<file path="src/rtl/traffic_pkg.sv">
// Shared light encodings and phase type for the traffic light controller and monitor.
package traffic_pkg;

    localparam logic [2:0] LIGHT_RED = 3'b100;
    localparam logic [2:0] LIGHT_YEL = 3'b010;
    localparam logic [2:0] LIGHT_GRN = 3'b001;

    typedef enum logic [1:0] {
        PH_UNKNOWN = 2'd0,
        PH_RED     = 2'd1,
        PH_GREEN   = 2'd2,
        PH_YELLOW  = 2'd3
    } phase_t;

    // Anything that is not exactly one lamp lit decodes to UNKNOWN.
    function automatic phase_t decode_light(input logic [2:0] light);
        case (light)
            LIGHT_RED: return PH_RED;
            LIGHT_GRN: return PH_GREEN;
            LIGHT_YEL: return PH_YELLOW;
            default:   return PH_UNKNOWN;
        endcase
    endfunction

    // The only phase a given phase may legally hand over to.
    function automatic phase_t legal_successor(input phase_t ph);
        case (ph)
            PH_RED:    return PH_GREEN;
            PH_GREEN:  return PH_YELLOW;
            PH_YELLOW: return PH_RED;
            default:   return PH_UNKNOWN;
        endcase
    endfunction

endpackage

</file>
<file path="src/rtl/tl_dwell_counter.sv">
// Saturating dwell counter: clear-to-0, load-to-1, increment, and equality compare against a limit.
module tl_dwell_counter
    import traffic_pkg::*;
#(
    parameter int unsigned CNT_W = 8
) (
    input  logic             clk,
    input  logic             reset,
    input  logic             clr_i,
    input  logic             load_i,
    input  logic             inc_i,
    input  logic [CNT_W-1:0] max_i,
    output logic [CNT_W-1:0] count_o,
    output logic             at_limit_o
);

    logic [CNT_W-1:0] count_q;
    logic [CNT_W-1:0] count_d;

    // Next count: clear beats load beats increment; increment stops at all-ones.
    always_comb begin
        count_d = count_q;
        if (clr_i) begin
            count_d = '0;
        end else if (load_i) begin
            count_d = CNT_W'(1);
        end else if (inc_i && (count_q != '1)) begin
            count_d = count_q + CNT_W'(1);
        end
    end

    // Count register.
    always_ff @(posedge clk or posedge reset) begin
        if (reset) begin
            count_q <= '0;
        end else begin
            count_q <= count_d;
        end
    end

    assign count_o    = count_q;
    assign at_limit_o = (count_q == max_i);

endmodule

</file>
<file path="src/rtl/traffic_light_monitor.sv">
// Passive runtime checker for the traffic light output: phase tracking, dwell timing, order and legality.
module traffic_light_monitor
    import traffic_pkg::*;
#(
    parameter int unsigned CNT_W   = 8,
    parameter int unsigned RED_MIN = 1,
    parameter int unsigned RED_MAX = 200,
    parameter int unsigned GRN_MIN = 1,
    parameter int unsigned GRN_MAX = 200,
    parameter int unsigned YEL_MIN = 1,
    parameter int unsigned YEL_MAX = 200
) (
    input  logic             clk,
    input  logic             reset,
    input  logic [2:0]       light,
    input  logic             clear,
    output logic [1:0]       phase,
    output logic [CNT_W-1:0] dwell,
    output logic [15:0]      cycles_done,
    output logic             err_illegal,
    output logic             err_order,
    output logic             err_time,
    output logic             err_pulse
);

    phase_t      phase_q, phase_d;
    logic        partial_q, partial_d;
    logic [15:0] cycles_q, cycles_d;
    logic        ill_q, ill_d;
    logic        ord_q, ord_d;
    logic        tim_q, tim_d;
    logic        pulse_q, pulse_d;

    phase_t           obs;
    logic             cnt_clr, cnt_load, cnt_inc, at_limit;
    logic [CNT_W-1:0] dwell_cnt, min_sel, max_sel;
    logic             ev_illegal, ev_order, ev_time, cyc_inc;

    // Per-phase limits for the phase currently being tracked.
    always_comb begin
        min_sel = '0;
        max_sel = '1;
        case (phase_q)
            PH_RED:    begin min_sel = CNT_W'(RED_MIN); max_sel = CNT_W'(RED_MAX); end
            PH_GREEN:  begin min_sel = CNT_W'(GRN_MIN); max_sel = CNT_W'(GRN_MAX); end
            PH_YELLOW: begin min_sel = CNT_W'(YEL_MIN); max_sel = CNT_W'(YEL_MAX); end
            default:   ;
        endcase
    end

    tl_dwell_counter #(.CNT_W(CNT_W)) u_dwell (
        .clk        (clk),
        .reset      (reset),
        .clr_i      (cnt_clr),
        .load_i     (cnt_load),
        .inc_i      (cnt_inc),
        .max_i      (max_sel),
        .count_o    (dwell_cnt),
        .at_limit_o (at_limit)
    );

    // Phase tracking and error event detection for the current light sample.
    always_comb begin
        phase_d    = phase_q;
        partial_d  = partial_q;
        cnt_clr    = 1'b0;
        cnt_load   = 1'b0;
        cnt_inc    = 1'b0;
        ev_illegal = 1'b0;
        ev_order   = 1'b0;
        ev_time    = 1'b0;
        cyc_inc    = 1'b0;
        obs        = decode_light(light);

        if (obs == PH_UNKNOWN) begin
            phase_d    = PH_UNKNOWN;
            cnt_clr    = 1'b1;
            ev_illegal = 1'b1;
        end else if (phase_q == PH_UNKNOWN) begin
            phase_d   = obs;
            cnt_load  = 1'b1;
            partial_d = 1'b1;
        end else if (obs == phase_q) begin
            cnt_inc = 1'b1;
            // Equality with MAX means this sample pushes dwell to MAX+1; fires once per visit.
            ev_time = at_limit;
        end else if (obs == legal_successor(phase_q)) begin
            phase_d   = obs;
            cnt_load  = 1'b1;
            partial_d = 1'b0;
            ev_time   = !partial_q && (dwell_cnt < min_sel);
            cyc_inc   = (phase_q == PH_YELLOW);
        end else begin
            phase_d   = obs;
            cnt_load  = 1'b1;
            partial_d = 1'b1;
            ev_order  = 1'b1;
        end

        // Clear first, then OR in same-edge events so a new error survives a clear.
        ill_d    = (clear ? 1'b0 : ill_q) | ev_illegal;
        ord_d    = (clear ? 1'b0 : ord_q) | ev_order;
        tim_d    = (clear ? 1'b0 : tim_q) | ev_time;
        cycles_d = (clear ? 16'd0 : cycles_q) + {15'd0, cyc_inc};
        pulse_d  = ev_illegal | ev_order | ev_time;
    end

    // Monitor state registers.
    always_ff @(posedge clk or posedge reset) begin
        if (reset) begin
            phase_q   <= PH_UNKNOWN;
            partial_q <= 1'b0;
            cycles_q  <= '0;
            ill_q     <= 1'b0;
            ord_q     <= 1'b0;
            tim_q     <= 1'b0;
            pulse_q   <= 1'b0;
        end else begin
            phase_q   <= phase_d;
            partial_q <= partial_d;
            cycles_q  <= cycles_d;
            ill_q     <= ill_d;
            ord_q     <= ord_d;
            tim_q     <= tim_d;
            pulse_q   <= pulse_d;
        end
    end

    assign phase       = phase_q;
    assign dwell       = dwell_cnt;
    assign cycles_done = cycles_q;
    assign err_illegal = ill_q;
    assign err_order   = ord_q;
    assign err_time    = tim_q;
    assign err_pulse   = pulse_q;

endmodule
</file>
<file path="config.mk">
export PLATFORM = asap7
export DESIGN_NAME = traffic_light_monitor
export DESIGN_NICKNAME = d
export VERILOG_FILES = /design/src/rtl/traffic_pkg.sv /design/src/rtl/tl_dwell_counter.sv /design/src/rtl/traffic_light_monitor.sv
export SDC_FILE = /design/constraint.sdc
export NUM_CORES = 1
export LEC_CHECK = 0
export BUFFER_PORTS_ARGS = -buffer_cell BUFx2_ASAP7_75t_R
export CORE_MARGIN = 2.5
export CORE_UTILIZATION = 50
export CORNER = BC
export DETAILED_ROUTE_END_ITERATION = 8
export PLACE_DENSITY = 0.73
export SLEW_MARGIN = 40
export SYNTH_ARGS = -nofsm -noshare
export SYNTH_HDL_FRONTEND = slang
export SYNTH_SLANG_ARGS = --single-unit
</file>
<file path="constraint.sdc">
# times in ps, capacitances in fF
create_clock -name clk -period 265 [get_ports clk]
set_input_delay 13.25 -clock clk [delete_from_list [all_inputs] [get_ports clk]]
set_output_delay 13.25 -clock clk [all_outputs]
set_load 2 [all_outputs]
</file>
After elaboration in Yosys (flattened, before gate mapping)
Index checks and enable logic that the tools add are counted.

operators by class
  equality and inequality tests = 12
  magnitude comparators = 1
  bitwise logic cells = 6
  muxes and demuxes = 38
  add/subtract/negate cells = 2
  reduce and logical (&&, ||, !) cells = 8

operators with widths
  operator                                                                count
  1-bit 2-to-1 mux                                                        25
  8-bit 2-to-1 mux                                                        3
  16-bit by 1-bit adder with 16-bit output                                1
  16-bit 2-to-1 mux                                                       1
  2-bit 2-to-1 mux                                                        6
  2-bit case mux with 3 select lines                                      2
  8-bit by 1-bit adder with 8-bit output (second input constant)          1
  8-bit equality test                                                     1
  8-bit < comparator                                                      1
  8-bit != test (second input constant)                                   1
  6-bit 2-to-1 mux                                                        1
  1-bit bitwise OR                                                        5
  2-bit equality test                                                     2
  2-bit equality test (second input constant)                             2
  2-bit logical NOT                                                       2
  3-bit by 1-bit equality test with 1-bit output (second input constant)  1
  3-bit by 2-bit equality test with 1-bit output (second input constant)  1
  3-bit equality test (second input constant)                             1
  3-bit != test (second input constant)                                   1
  3-bit nonzero test                                                      1
  3-bit OR reduction                                                      1
  2-bit by 1-bit equality test with 1-bit output (second input constant)  1
  1-bit logical AND                                                       2
  2-bit != test (second input constant)                                   1
  other kinds (3)                                                         3

storage, ports and cells
  word-level logic and storage cells = 75
  bits in registers = 31
  output and inout bits = 30

Logic depth before layout (Yosys ltp)
Gate-level depths: netlist of the first run.

  word-level depth = 13
  depth in mapped cells = 7

Cells and area by module
From an unflattened synthesis of the first run, not the netlist that was laid out.

unflattened totals
  cells, all modules = 238
  area total of the unflattened synthesis = 31.303 um^2

modules (own cells, without submodules)
  module                 area each (um^2)  cells an instance  seq. area each (um^2)  times used
  traffic_light_monitor  22.818            175                8.719                  1
  tl_dwell_counter       8.486             63                 3.033                  1

Worst setup path before layout of the first run
No wires, ideal clock.

  kind = flip-flop to flip-flop
  from = register phase_q[0], in the netlist phase[0]
  to = register cycles_q[15], in the netlist cycles_done[15]
  path slack = 55.2 ps
  clock period less this slack = 209.8 ps
  buffers on the path = 2
  stages on the path, launching flop included = 8
  data arrival time = 195.2 ps
  cell sequence = DFFASRHQNx1 > BUFx6f > OR2x2 > OR4x1 > BUFx3 > OR3x1 > OR4x1 > XNOR2x2

between the ends
  cells in the longest elaborated chain, start to end = 11
  elaborated cells between the ends (all ways) = 15
  those cells by class = 1 x add/sub; 5 x eq/ne; 8 x mux; 1 x reduce/logical

ends and longest elaborated chain
  element                                            RTL line                                        source
  start, declared                                    traffic_light_monitor.sv:26                     phase_t phase_q, phase_d;
  start signal, assigned                             traffic_light_monitor.sv:119                    phase_q <= phase_d;
  2-bit equality test, or another cell as far along  traffic_pkg.sv:27, traffic_light_monitor.sv:92
  2-bit case mux with 3 select lines                 traffic_pkg.sv:27                               case (ph)
  2-bit 2-to-1 mux                                   traffic_light_monitor.sv:83                     end else if (obs == phase_q) begin
  2-bit 2-to-1 mux                                   traffic_light_monitor.sv:79                     end else if (phase_q == PH_UNKNOWN) begin
  2-bit 2-to-1 mux                                   traffic_light_monitor.sv:75                     if (obs == PH_UNKNOWN) begin
  2-bit equality test                                traffic_light_monitor.sv:87                     end else if (obs == legal_successor(phase_q)) begin
  1-bit 2-to-1 mux                                   traffic_light_monitor.sv:87
  1-bit 2-to-1 mux                                   traffic_light_monitor.sv:83
  1-bit 2-to-1 mux *                                 traffic_light_monitor.sv:79
  1-bit 2-to-1 mux *                                 traffic_light_monitor.sv:75
  16-bit by 1-bit adder with 16-bit output *         traffic_light_monitor.sv:104                    cycles_d = (clear ? 16'd0 : cycles_q) + {15'd0, cyc_inc};
  named net cycles_d[15]                             traffic_light_monitor.sv:28                     logic [15:0] cycles_q, cycles_d;
  end signal, assigned                               traffic_light_monitor.sv:121                    cycles_q <= cycles_d;
  end, declared                                      traffic_light_monitor.sv:28

Mark *: on every way through the listed nets, which the timed path passes. The rest lies on a longest branch. The select of a mux whose other input is x is not followed.
A chain may end at the register's enable or synchronous reset.

Final worst setup path of the first run
Ends and elaborated chain as after synthesis.

==> results.md, run 1 <==
* Crit path buf inv count at 0
* M4 Routed Length at around 62 um
* Starting Density at ~53%
* Post-synth ARST share at 100%
* Share of the synthesized area in the top cell type at 40.1%
* Cell variety after synth at 31
* Crit path from: phase[0]$_DFFE_PP0P_
* CTS tree: done
* DP Worst Slack at approximately 55 ps
* Port Buffers at 35
* CP delay by family, top: simple AND/OR/NAND/NOR gates
* Die Area at 160 um2
* Leading area contributor after synthesis: DFFASRHQNx1
* Critical Path RT at approximately 290 ps
* Sink Count at 31
* Final antenna-violating net count at 0
* Vias in the first global route at 1885
* Setup bufs post-CTS at 0
* Synthesized area at 29.3 um2
* Status: finished clean
* Clock skew at 3.01 ps
* Kind of critical path: reg2reg
* H-Tree Depth at 2
* Layout Nets at between 200 and 300
* Clock buffer count from CTS at 5
* Die width at 12.7 um
* Placer Congestion at 0.520
* Gr usage total at under 10%
* Clock buffer depth at 2
* Final hold violation count at 0
* Critical path capture point: cycles_done[15]$_DFF_PP0_
* Slew @ Worst Pin at roughly 99 ps
* Relative slew margins at between 60% and 70%
* Hpwl dp at approximately 440 um
* Final period util at 80.7%
* Root Buffer: BUFx2
* Routed WL per cell at between 1.5 and 2 um
* Top post-synthesis cells by area: DFFASRHQNx1 40%, XNOR2x2 8.2%, INVx1 5.7%
* GRT overflow at 0
* Worst setup EP type: flop
* Slowest cell on the critical path: OR4x1
* Power Density at roughly 8600 nW/um2
* DR WL M3 at 281 um
* FP Rows at 27
* CP peak stage delay at ~47 ps
* Ys flop type: DFFASRHQNx1
* 1st-iter DRT viols at between 100 and 150
* Reg2reg start: phase[0]$_DFFE_PP0P_
* Worst R2R Path Depth at 5
* Fillers at approximately 340
* Synthesized flop and latch total at 31
* Final setup violation count at 0
* Top cells by count, synth: 38 x INVx1, 31 x DFFASRHQNx1, 15 x NOR2x1, 15 x XNOR2x2, 14 x OR3x1
* Setup TNS at 0 ps
* CP cell instances: OR2x2 > OR4x1 > OR3x1 > OR4x1 > XNOR2x2
* Post-Syn Area per Cell at approximately 0.13 um2
* Routed WL at a little under 600 um
* Leak at 17.5 nW
* Post-route cell area at around 35 um2
* Fmax at 4680 MHz
* R2r setup slk at slightly above 50 ps
* Vias/cell at 6.14
* Yosys Warn Count at 1
* Most frequent cell after synthesis: INVx1
* Pin count of the biggest net entering global routing at 32
* Critical path depth at 5
* Final Slew Violations at 0
* Placed Instances at between 300 and 400
* Area delta synth->final at 18.9%
* Max VDD drop at roughly 0.0021 V
* Area of the core at around 56 um2
* Sequential fraction of the synthesis area at 40.1%
* Worst Path Arrival at roughly 240 ps
* Final min period at roughly 210 ps
* Finished Layout Cells at 338
* Startpoint Class: flop
* Reg clk slew, reported paths at around 22 ps
* Post-Place Cell Area at 33.9 um2
* Fraction of final layout cells sized beyond drive strength 1 at ~34%
* Pre-antenna DRT Iters at 3
* Cells after synthesis at between 200 and 250
* Final Util at a little over three fifths
* Worst R2R End: cycles_done[15]$_DFF_PP0_
* ANT cells at 0
* Worst-path fanout max at 10
* Vias at a little over 2000
* I/O Pins at 36
* Final Worst Setup Slack at 51.2 ps
* RSZ-0062 raised after global routing: false
* M2 WL at 218 um
* MaxCap Viol Count at 0
* Global-route wire length before repair at just over 900 um
* Most frequent cell on the critical path: OR4x1
* Clock latency on the worst-skew pair at roughly 37 ps
* Die H at about 13 um
* Hold WC Path Type: in2async
* DRC viols at 0
[logic make-up (layout without fill, tap and decap cells)]
logic type,Yosys count,in the layout,synth area share [%]
AO/OA/AOI/OAI,28,28,11.8
XOR/XNOR,18,18,9.91
adder cells (fa/ha/maj),1,1,0.448
buffers and inverters,50,85,9.21
flip-flops,31,31,40.1
other,1,31,0.149
AND/OR/NAND/NOR,90,90,28.4
[how the worst min path moves through the flow]
stage,from,endpoint,slack (ps),cells past startpoint
6_report,reset,cycles_done[10]$_DFF_PP0_,5,3
5_1_grt,reset,cycles_done[11]$_DFF_PP0_,7,3
4_1_cts,clear,err_illegal$_DFF_PP0_,9,3
3_5_place_dp,err_illegal$_DFF_PP0_,err_illegal$_DFF_PP0_,38,1
3_3_place_gp,err_illegal$_DFF_PP0_,err_illegal$_DFF_PP0_,38,1
2_1_floorplan,err_illegal$_DFF_PP0_,err_illegal$_DFF_PP0_,37,1
[sequential cells by signal, summed over array words and instances (netlist names)]
| register | count |
|---|---|
| err_order | 1 |
| err_time | 1 |
| u_dwell.count_o | 8 |
| err_illegal | 1 |
| phase | 2 |
| cycles_done | 16 |
| err_pulse | 1 |
| partial_q | 1 |
[per-layer routing]
| layer | vias up | part of all wire, % | GRT usage (%) |
|---|---|---|---|
| M2 | 1120 | 38 | 9.25 |
| M4 | 23 | 11 | 2.27 |
| M5 | 0 | 2.3 | 0.947 |
| M1 | 818 | - | - |
| M3 | 113 | 49 | 8.55 |
| M7 | - | 0 | 0 |
| M6 | 0 | 0 | 0 |
[power by group]
group | switching (W) | internal, W | total, W
clock | 0.0000607 | 0.0000639 | 0.000125
sequential | 0.00000608 | 0.000111 | 0.000117
combinational | 0.0000349 | 0.0000234 | 0.0000583
total | 0.000102 | 0.000198 | 0.000300
[layout by cell type, fill, tap and decap left out, drive strengths merged]
master,instances
OR3,14
AOI221,1
TIEHI,31
DFFASRHQN,31
NAND2,6
XOR2,2
OAI22,1
XNOR2,16
AOI21,3
AND5,1
AND3,9
NOR2,15
OR2,9
AO32,1
OA211,3
AO31,1
AND2,12
AO21,8
MAJ,1
AND4,9
OA21,3
OR4,11
OR5,4
AO211,1
OAI21,5
INV,38
BUF,47
OA31,1
[timing repair]
action | 4_1_cts | 5_1_grt
hold buffers | 1 | 1
gates resized for setup | 0 | 0
hold endpoints to repair | 1 | 28
endpoints found under the setup margin | 0 | 0
[metrics by stage]
| step | power [W] | hold WS, ps |
|---|---|---|
| after floorplan | 0.000169 | 36.9 |
| after global placement | 0.000178 | 38.3 |
| after detailed placement | 0.000178 | 38.4 |
| after CTS | 0.000301 | 9.07 |
| after global routing | 0.000311 | 6.87 |
| final | 0.000300 | 5.24 |
[worst reg2reg max path, stage delays in order (launching register included)]
cell and delay (ps):
DFFASRHQNx1 45, OR2x2 20, OR4x1 47, OR3x1 39
OR4x1 30, XNOR2x2 21
[area by class of cell]
type,count,area [um2],area share [%]
timing repair buffer,39,2.87,8.25
tie,31,1.36,3.90
multi-input combinational,137,14.8,42.5
inverter,38,1.68,4.82
tap,54,1.57,4.52
clock buffer,8,0.787,2.26
sequential,31,11.8,33.8
Note: power is estimated with default switching activity, not from simulation.
==> run 2: changes to the inputs <==
--- a/config.mk
+++ b/config.mk
@@ -10,7 +10,7 @@
 export CORE_UTILIZATION = 50
 export CORNER = BC
 export DETAILED_ROUTE_END_ITERATION = 8
-export PLACE_DENSITY = 0.73
+export PLACE_DENSITY = 0.76
 export SLEW_MARGIN = 40
 export SYNTH_ARGS = -nofsm -noshare
 export SYNTH_HDL_FRONTEND = slang
==> constraint.sdc (replaced) <==
# times in ps, capacitances in fF
create_clock -name clk -period 180 [get_ports clk]
set_input_delay 9 -clock clk [delete_from_list [all_inputs] [get_ports clk]]
set_output_delay 9 -clock clk [all_outputs]
set_load 2 [all_outputs]
==> run 2 against run 1 <==
  * The flow now finishes with violations (negative setup slack)
  * Global-route usage is 0.34 points higher
  * Critical endpoint is now cycles_done[8]$_DFF_PP0_
  * Via count is 8.2% higher
  * Combinational power is 82% higher
  * Critical path depth up 1
  * Register-to-register slack worse by 67 ps
  * Maximum frequency is 9.2% higher
  * Worst setup slack got worse by 67 ps
  * Final area rose by 8.3%
  * Clock power up 46%
  * Clock skew is 0.19 ps lower
  * Final cell count up 9.5%
==> results.md, run 2 (synthesized netlist as in run 1, its figures left out) <==
* Final Worst Setup Slack at -15.7 ps (-66.9 ps)
* Hpwl dp at 489 um (+10%)
* Sink Count at 31 (unchanged)
* Kind of critical path: reg2reg
* Pin count of the biggest net entering global routing at 32 (unchanged)
* Final setup violation count at 13 (+13)
* Placer Congestion at 0.565 (+8.6%)
* Clock skew at 2.82 ps (-0.188 ps)
* Hold WC Path Type: in2async
* Hold_ws at 6.60 ps (+1.36 ps)
* Final antenna-violating net count at 0 (unchanged)
* Leak at 21.5 nW (+23%)
* Port Buffers at 35 (unchanged)
* MaxCap Viol Count at 0 (unchanged)
* Root Buffer: BUFx2
* DRC viols at 0 (unchanged)
* Grt M2 use at 10.1% (+0.84 points)
* Starting Density at 52.7% (unchanged)
* Relative slew margins at 78.6% (+9.7 points)
* Area delta synth->final at 28.7%
* H-Tree Depth at 2 (unchanged)
* I/O Pins at 36 (unchanged)
* Global-route wire length before repair at 1.01 mm (+8.0%)
* Fillers at 322 (-3.9%)
* R2r setup slk at -16 ps (-67 ps)
* Worst Path Arrival at 220 ps (-19 ps)
* Layout Nets at 321 (+11%)
* Vias in the first global route at 2094 (+11%)
* Area of the core at 55.5 um2 (unchanged)
* Vias/cell at 6.06 (-1.2%)
* Critical Path RT at 204 ps (-86 ps)
* Slowest cell on the critical path: DFFASRHQNx1
* Failing checks: negative setup slack
* Worst R2R Path Depth at 6 (+1)
* Top Usage Layer GRT: M2
* Vias at 2244 (+8.2%)
* Routed WL per cell at 1.65 um (-3.4%)
* ANT cells at 0 (unchanged)
* Die Area at 160 um2 (unchanged)
* Die H at 12.7 um (unchanged)
* M3 global-route usage at 9.46% (+0.91 points)
* Total power at 0.000454 W (+52%)
* Fmax at 5110 MHz (+9.2%)
* FP Rows at 27 (unchanged)
* Number of flip-flops in the largest register at 16 (unchanged)
* Clock buffer count from CTS at 5 (unchanged)
* Final period util at 109% (+28 points)
* Worst R2R End: cycles_done[8]$_DFF_PP0_
* Startpoint Class: flop
* Worst setup EP type: flop
* Reg clk slew, reported paths at 21 ps (about the same)
* Worst-path fanout max at 6 (-4)
* Routed WL at 610 um (+5.7%)
* Slew @ Worst Pin at 68.4 ps (-31.0 ps)
* Clock latency on the worst-skew pair at 37 ps (about the same)
* GRT overflow at 0 (unchanged)
* Gr usage total at 4.66% (+0.34 points)
* Reg2reg start: phase[0]$_DFFE_PP0P_
* Die width at 12.7 um (unchanged)
* CP cell instances: OR2x2 > OR4x2 > OR4x1 > BUFx3 > XNOR2x2 > AND2x2
* 1st-iter DRT viols at 100 (-32%)
* Max VDD drop at 0.00355 V (+69%)
* Final Slew Violations at 0 (unchanged)
* Final hold violation count at 0 (unchanged)
* Commonest non-fill, non-tap cell in the layout: BUFx2
* Final min period at 196 ps (-18.1 ps)
* CTS tree: done
* RSZ-0062 raised after global routing: true
* Pre-antenna DRT Iters at 3 (unchanged)
* Grt M4 use at 2.13% (-0.15 points)
* Clock buffer depth at 2 (unchanged)
* Most frequent cells in the layout: 43 x BUFx2, 37 x INVx1, 34 x BUFx3
* Fraction of final layout cells sized beyond drive strength 1 at 41.1% (+7.3 points)
* Power Density at 12100 nW/um2 (+40%)
* Status: finished, violations left
* CP peak stage delay at 45 ps (-2 ps)
[run 2: changes by cell type in the layout (fill, tap and decap cells not counted)]
cell | before | now
BUFx3 | 2 | 34
NAND2x1 | 6 | 5
NAND2x2 | 0 | 1
OR4x1 | 11 | 10
OR4x2 | 0 | 1
[run 2: layout make-up]
cell class	instances	area [um2]	share of cell area, %
Inverter	38	1.68	4.45
Timing Repair Buffer	71	5.67	15.1
Multi-Input combinational cell	137	14.9	39.4
Tie cell	31	1.36	3.60
Tap cell	54	1.57	4.18
Clock buffer	8	0.787	2.09
Sequential cell	31	11.8	31.2
[run 2: worst max-delay path, delay by kind of cell, from the launching register on]
kind	cells	cell delay, ps
AND/OR/NAND/NOR	4	101
flip-flops	1	45
XOR/XNOR	1	20
buffers and inverters	1	16
[run 2: through the flow]
step	TNS (ps)	worst slack (ps)	utilization, %	cell area (um2)	cells
after detailed placement	-84.4	-14.2	65.9	36.6	358
after global routing	-147	-17.5	67.9	37.7	370
after floorplan	-207	-27.0	-	30.7	249
final	-114	-15.7	67.9	37.7	370
after CTS	-95.3	-14.4	67.6	37.5	368
after global placement	-45.0	-8.73	65.9	36.6	358
[run 2: worst max-delay path by stage]
stage,from,to,slack [ps],cells after the start
final,phase[0]$_DFFE_PP0P_,cycles_done[8]$_DFF_PP0_,-16,6
after global routing,phase[0]$_DFFE_PP0P_,cycles_done[8]$_DFF_PP0_,-17,6
after CTS,phase[0]$_DFFE_PP0P_,cycles_done[14]$_DFF_PP0_,-14,5
after detailed placement,phase[0]$_DFFE_PP0P_,cycles_done[14]$_DFF_PP0_,-14,5
after global placement,phase[0]$_DFFE_PP0P_,cycles_done[14]$_DFF_PP0_,-9,5
after floorplan,phase[0]$_DFFE_PP0P_,cycles_done[15]$_DFF_PP0_,-27,7
[run 2: timing repair]
action	4_1_cts	5_1_grt
hold buffers	2	0
setup buffers	0	2
resized for setup	1	0
endpoints found under the setup margin	13	14
pin swaps	2	1
endpoints found under the hold margin	32	0
[run 2: report_power, final]
group / total (W) / switching (W) / internal, W
Sequential: 0.000167 / 0.00000388 / 0.000163
Combinational: 0.000106 / 0.0000595 / 0.0000463
Clock: 0.000182 / 0.0000876 / 0.0000941
Total: 0.000454 / 0.000151 / 0.000303
[run 2: per-layer routing]
layer  share of wire [%]  vias up  routed length (um)
M4                    12       19                  76
M2                    35     1203                 211
M6                     0        0                   0
M5                   2.3        0                  14
M7                     0        -                   0
M1                     -      882                   -
M3                    50      140                 308
==> run 3: changes to the inputs <==
--- a/config.mk
+++ b/config.mk
@@ -7,10 +7,10 @@
 export LEC_CHECK = 0
 export BUFFER_PORTS_ARGS = -buffer_cell BUFx2_ASAP7_75t_R
 export CORE_MARGIN = 2.5
-export CORE_UTILIZATION = 50
+export CORE_UTILIZATION = 40
 export CORNER = BC
 export DETAILED_ROUTE_END_ITERATION = 8
-export PLACE_DENSITY = 0.76
+export SKIP_LAST_GASP = 1
 export SLEW_MARGIN = 40
 export SYNTH_ARGS = -nofsm -noshare
 export SYNTH_HDL_FRONTEND = slang
==> run 3 against run 2 <==
  * The run still ends with negative setup slack unresolved
  * Sequential share of layout area is 0.29 points lower
  * Register-to-register slack better by 2 ps
  * Final cell count grew 1.9%
  * Worst hold slack got worse by 2.3 ps
  * Non-clock buffer count grew 1
  * Sequential power hardly changed
  * Total power down 1.2%
  * Final area rose by 0.93%
  * Via count is 1.6% lower
  * Maximum frequency grew 0.84%
==> results.md, run 3 (synthesized netlist as in run 1, its figures left out) <==
* Status: finished, violations left
* Failing checks: negative setup slack
* DRC viols at 0 (unchanged)
* Comb pwr share at 23.5% (+0.2 points)
* Uppermost layer routed: M5
* Sw Pwr at 0.000152 W (+0.46%)
* Final setup violation count at 14 (+1)
* Starting Density at 42.6% (-10 points)
* Final Worst Setup Slack at -14.1 ps (+1.64 ps)
* Fmax at 5150 MHz (+0.84%)
* Die Area at 184 um2 (+15%)
* Max VDD drop at 0.00232 V (-35%)
* Sink Count at 31 (unchanged)
* Hold_ws at 4.32 ps (-2.28 ps)
* GRT overflow at 0 (unchanged)
* Relative slew margins at 77.1% (-1.5 points)
* Final min period at 194 ps (-1.64 ps)
* Worst Path Arrival at 219 ps (about the same)
* FP Rows at 30 (+11%)
* Worst setup EP type: flop
* Total power at 0.000449 W (-1.2%)
* Clock buffer count from CTS at 5 (unchanged)
* Final hold violation count at 0 (unchanged)
* Most frequent cells in the layout: 45 x BUFx2, 37 x INVx1, 32 x BUFx3
* Vias/cell at 5.86 (-3.4%)
* Pin count of the biggest net entering global routing at 32 (unchanged)
* Post-route cell area at 38.0 um2 (+0.93%)
* Clock power share at 39.3% (-0.7 points)
* Net Sw Frac at 33.8% (+0.55 points)
* Gr usage total at 4.16% (-0.50 points)
* Fraction of final layout cells sized beyond drive strength 1 at 41.6% (+0.50 points)
* Routed WL at 606 um (-0.66%)
* Crit path buf inv count at 0 (-1)
* Die H at 13.6 um (+7.1%)
* Int Power at 0.000297 W (-2.0%)
* Power Density at 11800 nW/um2 (-2.1%)
* Routed WL per cell at 1.61 um (-2.5%)
* 1st-iter DRT viols at 81 (-19%)
* Global-route wire length before repair at 984 um (-2.4%)
* Placed Instances at 365 (+2.0%)
* MaxCap Viol Count at 0 (unchanged)
* Hold WC Path Type: in2async
* Clock skew at 3.31 ps (+0.490 ps)
* Area of the core at 68.7 um2 (+24%)
* M2 WL at 239 um (+13%)
* Worst R2R Path Depth at 5 (-1)
* Placer Congestion at 0.547 (-3.2%)
* RSZ-0062 raised after global routing: true
* ANT cells at 0 (unchanged)
* Final period util at 108% (-0.91 points)
* Final antenna-violating net count at 0 (unchanged)
* Commonest non-fill, non-tap cell in the layout: BUFx2
* Pre-antenna DRT Iters at 2 (-1)
* Vias in the first global route at 2067 (-1.3%)
* M4 Routed Length at 65 um (-14%)
* Number of flip-flops in the largest register at 16 (unchanged)
* Clock buffer depth at 2 (unchanged)
* Leak at 21.8 nW (+1.5%)
* Kind of critical path: reg2reg
* Final Slew Violations at 0 (unchanged)
* Critical Path RT at 205 ps (about the same)
* Reg clk slew, reported paths at 22 ps (about the same)
* Critical path depth at 5 (-1)
* Die width at 13.6 um (+7.1%)
* Slowest cell on the critical path: DFFASRHQNx1
* Area delta synth->final at 29.9%
* Vias at 2209 (-1.6%)
* DR WL M3 at 278 um (-9.7%)
* Worst-path fanout max at 6 (unchanged)
* Clock latency on the worst-skew pair at 37 ps (about the same)
* Layout Nets at 322 (+0.31%)
* H-Tree Depth at 2 (unchanged)
* Slew @ Worst Pin at 73.2 ps (+4.86 ps)
* Hpwl dp at 495 um (+1.1%)
* Port Buffers at 35 (unchanged)
* Root Buffer: BUFx2
* Startpoint Class: flop
* Seq pwr share at 37.2% (+0.5 points)
* Finished Layout Cells at 377 (+1.9%)
* CP peak stage delay at 46 ps (about the same)
* CP delay by family, top: simple AND/OR/NAND/NOR gates
* Post-Place Cell Area at 36.9 um2 (+0.88%)
* CTS tree: done
* CP cell instances: OR2x2 > OR4x2 > OR4x1 > OR5x1 > XNOR2x1
* I/O Pins at 36 (unchanged)
==> run 3: cell types whose count changed in the layout (fill, tap and decap cells not counted) <==
| cell | change |
|---|---|
| BUFx12 | +1 |
| BUFx2 | +2 |
| BUFx3 | -2 |
| BUFx4f | +1 |
| BUFx6f | +1 |
| BUFx8 | -2 |
| NAND2x1 | -1 |
| NAND2x2 | +1 |
==> run 3: cell type report <==
type                            count  area [um2]
Timing Repair Buffer               72        5.83
Clock buffer                        8       0.744
Tie cell                           31        1.36
Inverter                           38        1.68
Multi-Input combinational cell    137        14.9
Tap cell                           60        1.75
Sequential cell                    31        11.8
Fill cell                         411        30.6
==> run 3: power groups by stage <==
stage	Clock, W	Combinational (W)	Sequential [W]
after global placement	0	0.000104	0.000172
after detailed placement	0	0.000104	0.000172
final	0.000176	0.000106	0.000167
after CTS	0.000179	0.000106	0.000167
after global routing	0.000187	0.000112	0.000167
after floorplan	0	0.0000738	0.000175
==> run 3: repair_timing <==
item                       in CTS  in global routing
hold endpoints to repair       32                  0
setup buffers                   1                  0
setup endpoints to repair      14                 17
hold buffers                    3                  0
pin swaps                       2                  8
gates resized for setup         1                  2
==> run 3: worst paths after layout <==
| path | from | slack (ps) | endpoint |
|---|---|---|---|
| max in group asynchronous | reset | 154 | cycles_done[3]$_DFF_PP0_ |
| min reg2reg | err_illegal$_DFF_PP0_ | 39 | err_illegal$_DFF_PP0_ |
| max reg2reg | phase[0]$_DFFE_PP0P_ | -14 | cycles_done[14]$_DFF_PP0_ |
| min in group clk | clear | 7 | err_illegal$_DFF_PP0_ |
| max | phase[0]$_DFFE_PP0P_ | -14 | cycles_done[14]$_DFF_PP0_ |
| min | reset | 4 | cycles_done[13]$_DFF_PP0_ |
==> run 3: per-stage QoR <==
step / setup slack [ps] / util (%) / setup TNS (ps)
global placement: -8.42 / 53.7 / -40.9
global route: -18.4 / 55.4 / -161
floorplan: -27.0 / - / -207
finish: -14.1 / 55.4 / -113
CTS: -15.8 / 55.3 / -123
detailed placement: -12.3 / 53.7 / -70.6
==> run 3: worst register-to-register path, stage delays in order, from the launching register on <==
cell and delay, ps:
DFFASRHQNx1 46, OR2x2 21, OR4x2 35, OR4x1 33, OR5x1 37, XNOR2x1 10
==> run 3: metal layers <==
metal / track usage, % / vias up
M7: 0 / -
M3: 7.86 / 100
M2: 9.28 / 1201
M1: - / 885
M6: 0 / 0
M4: 1.90 / 23
M5: 1.25 / 0
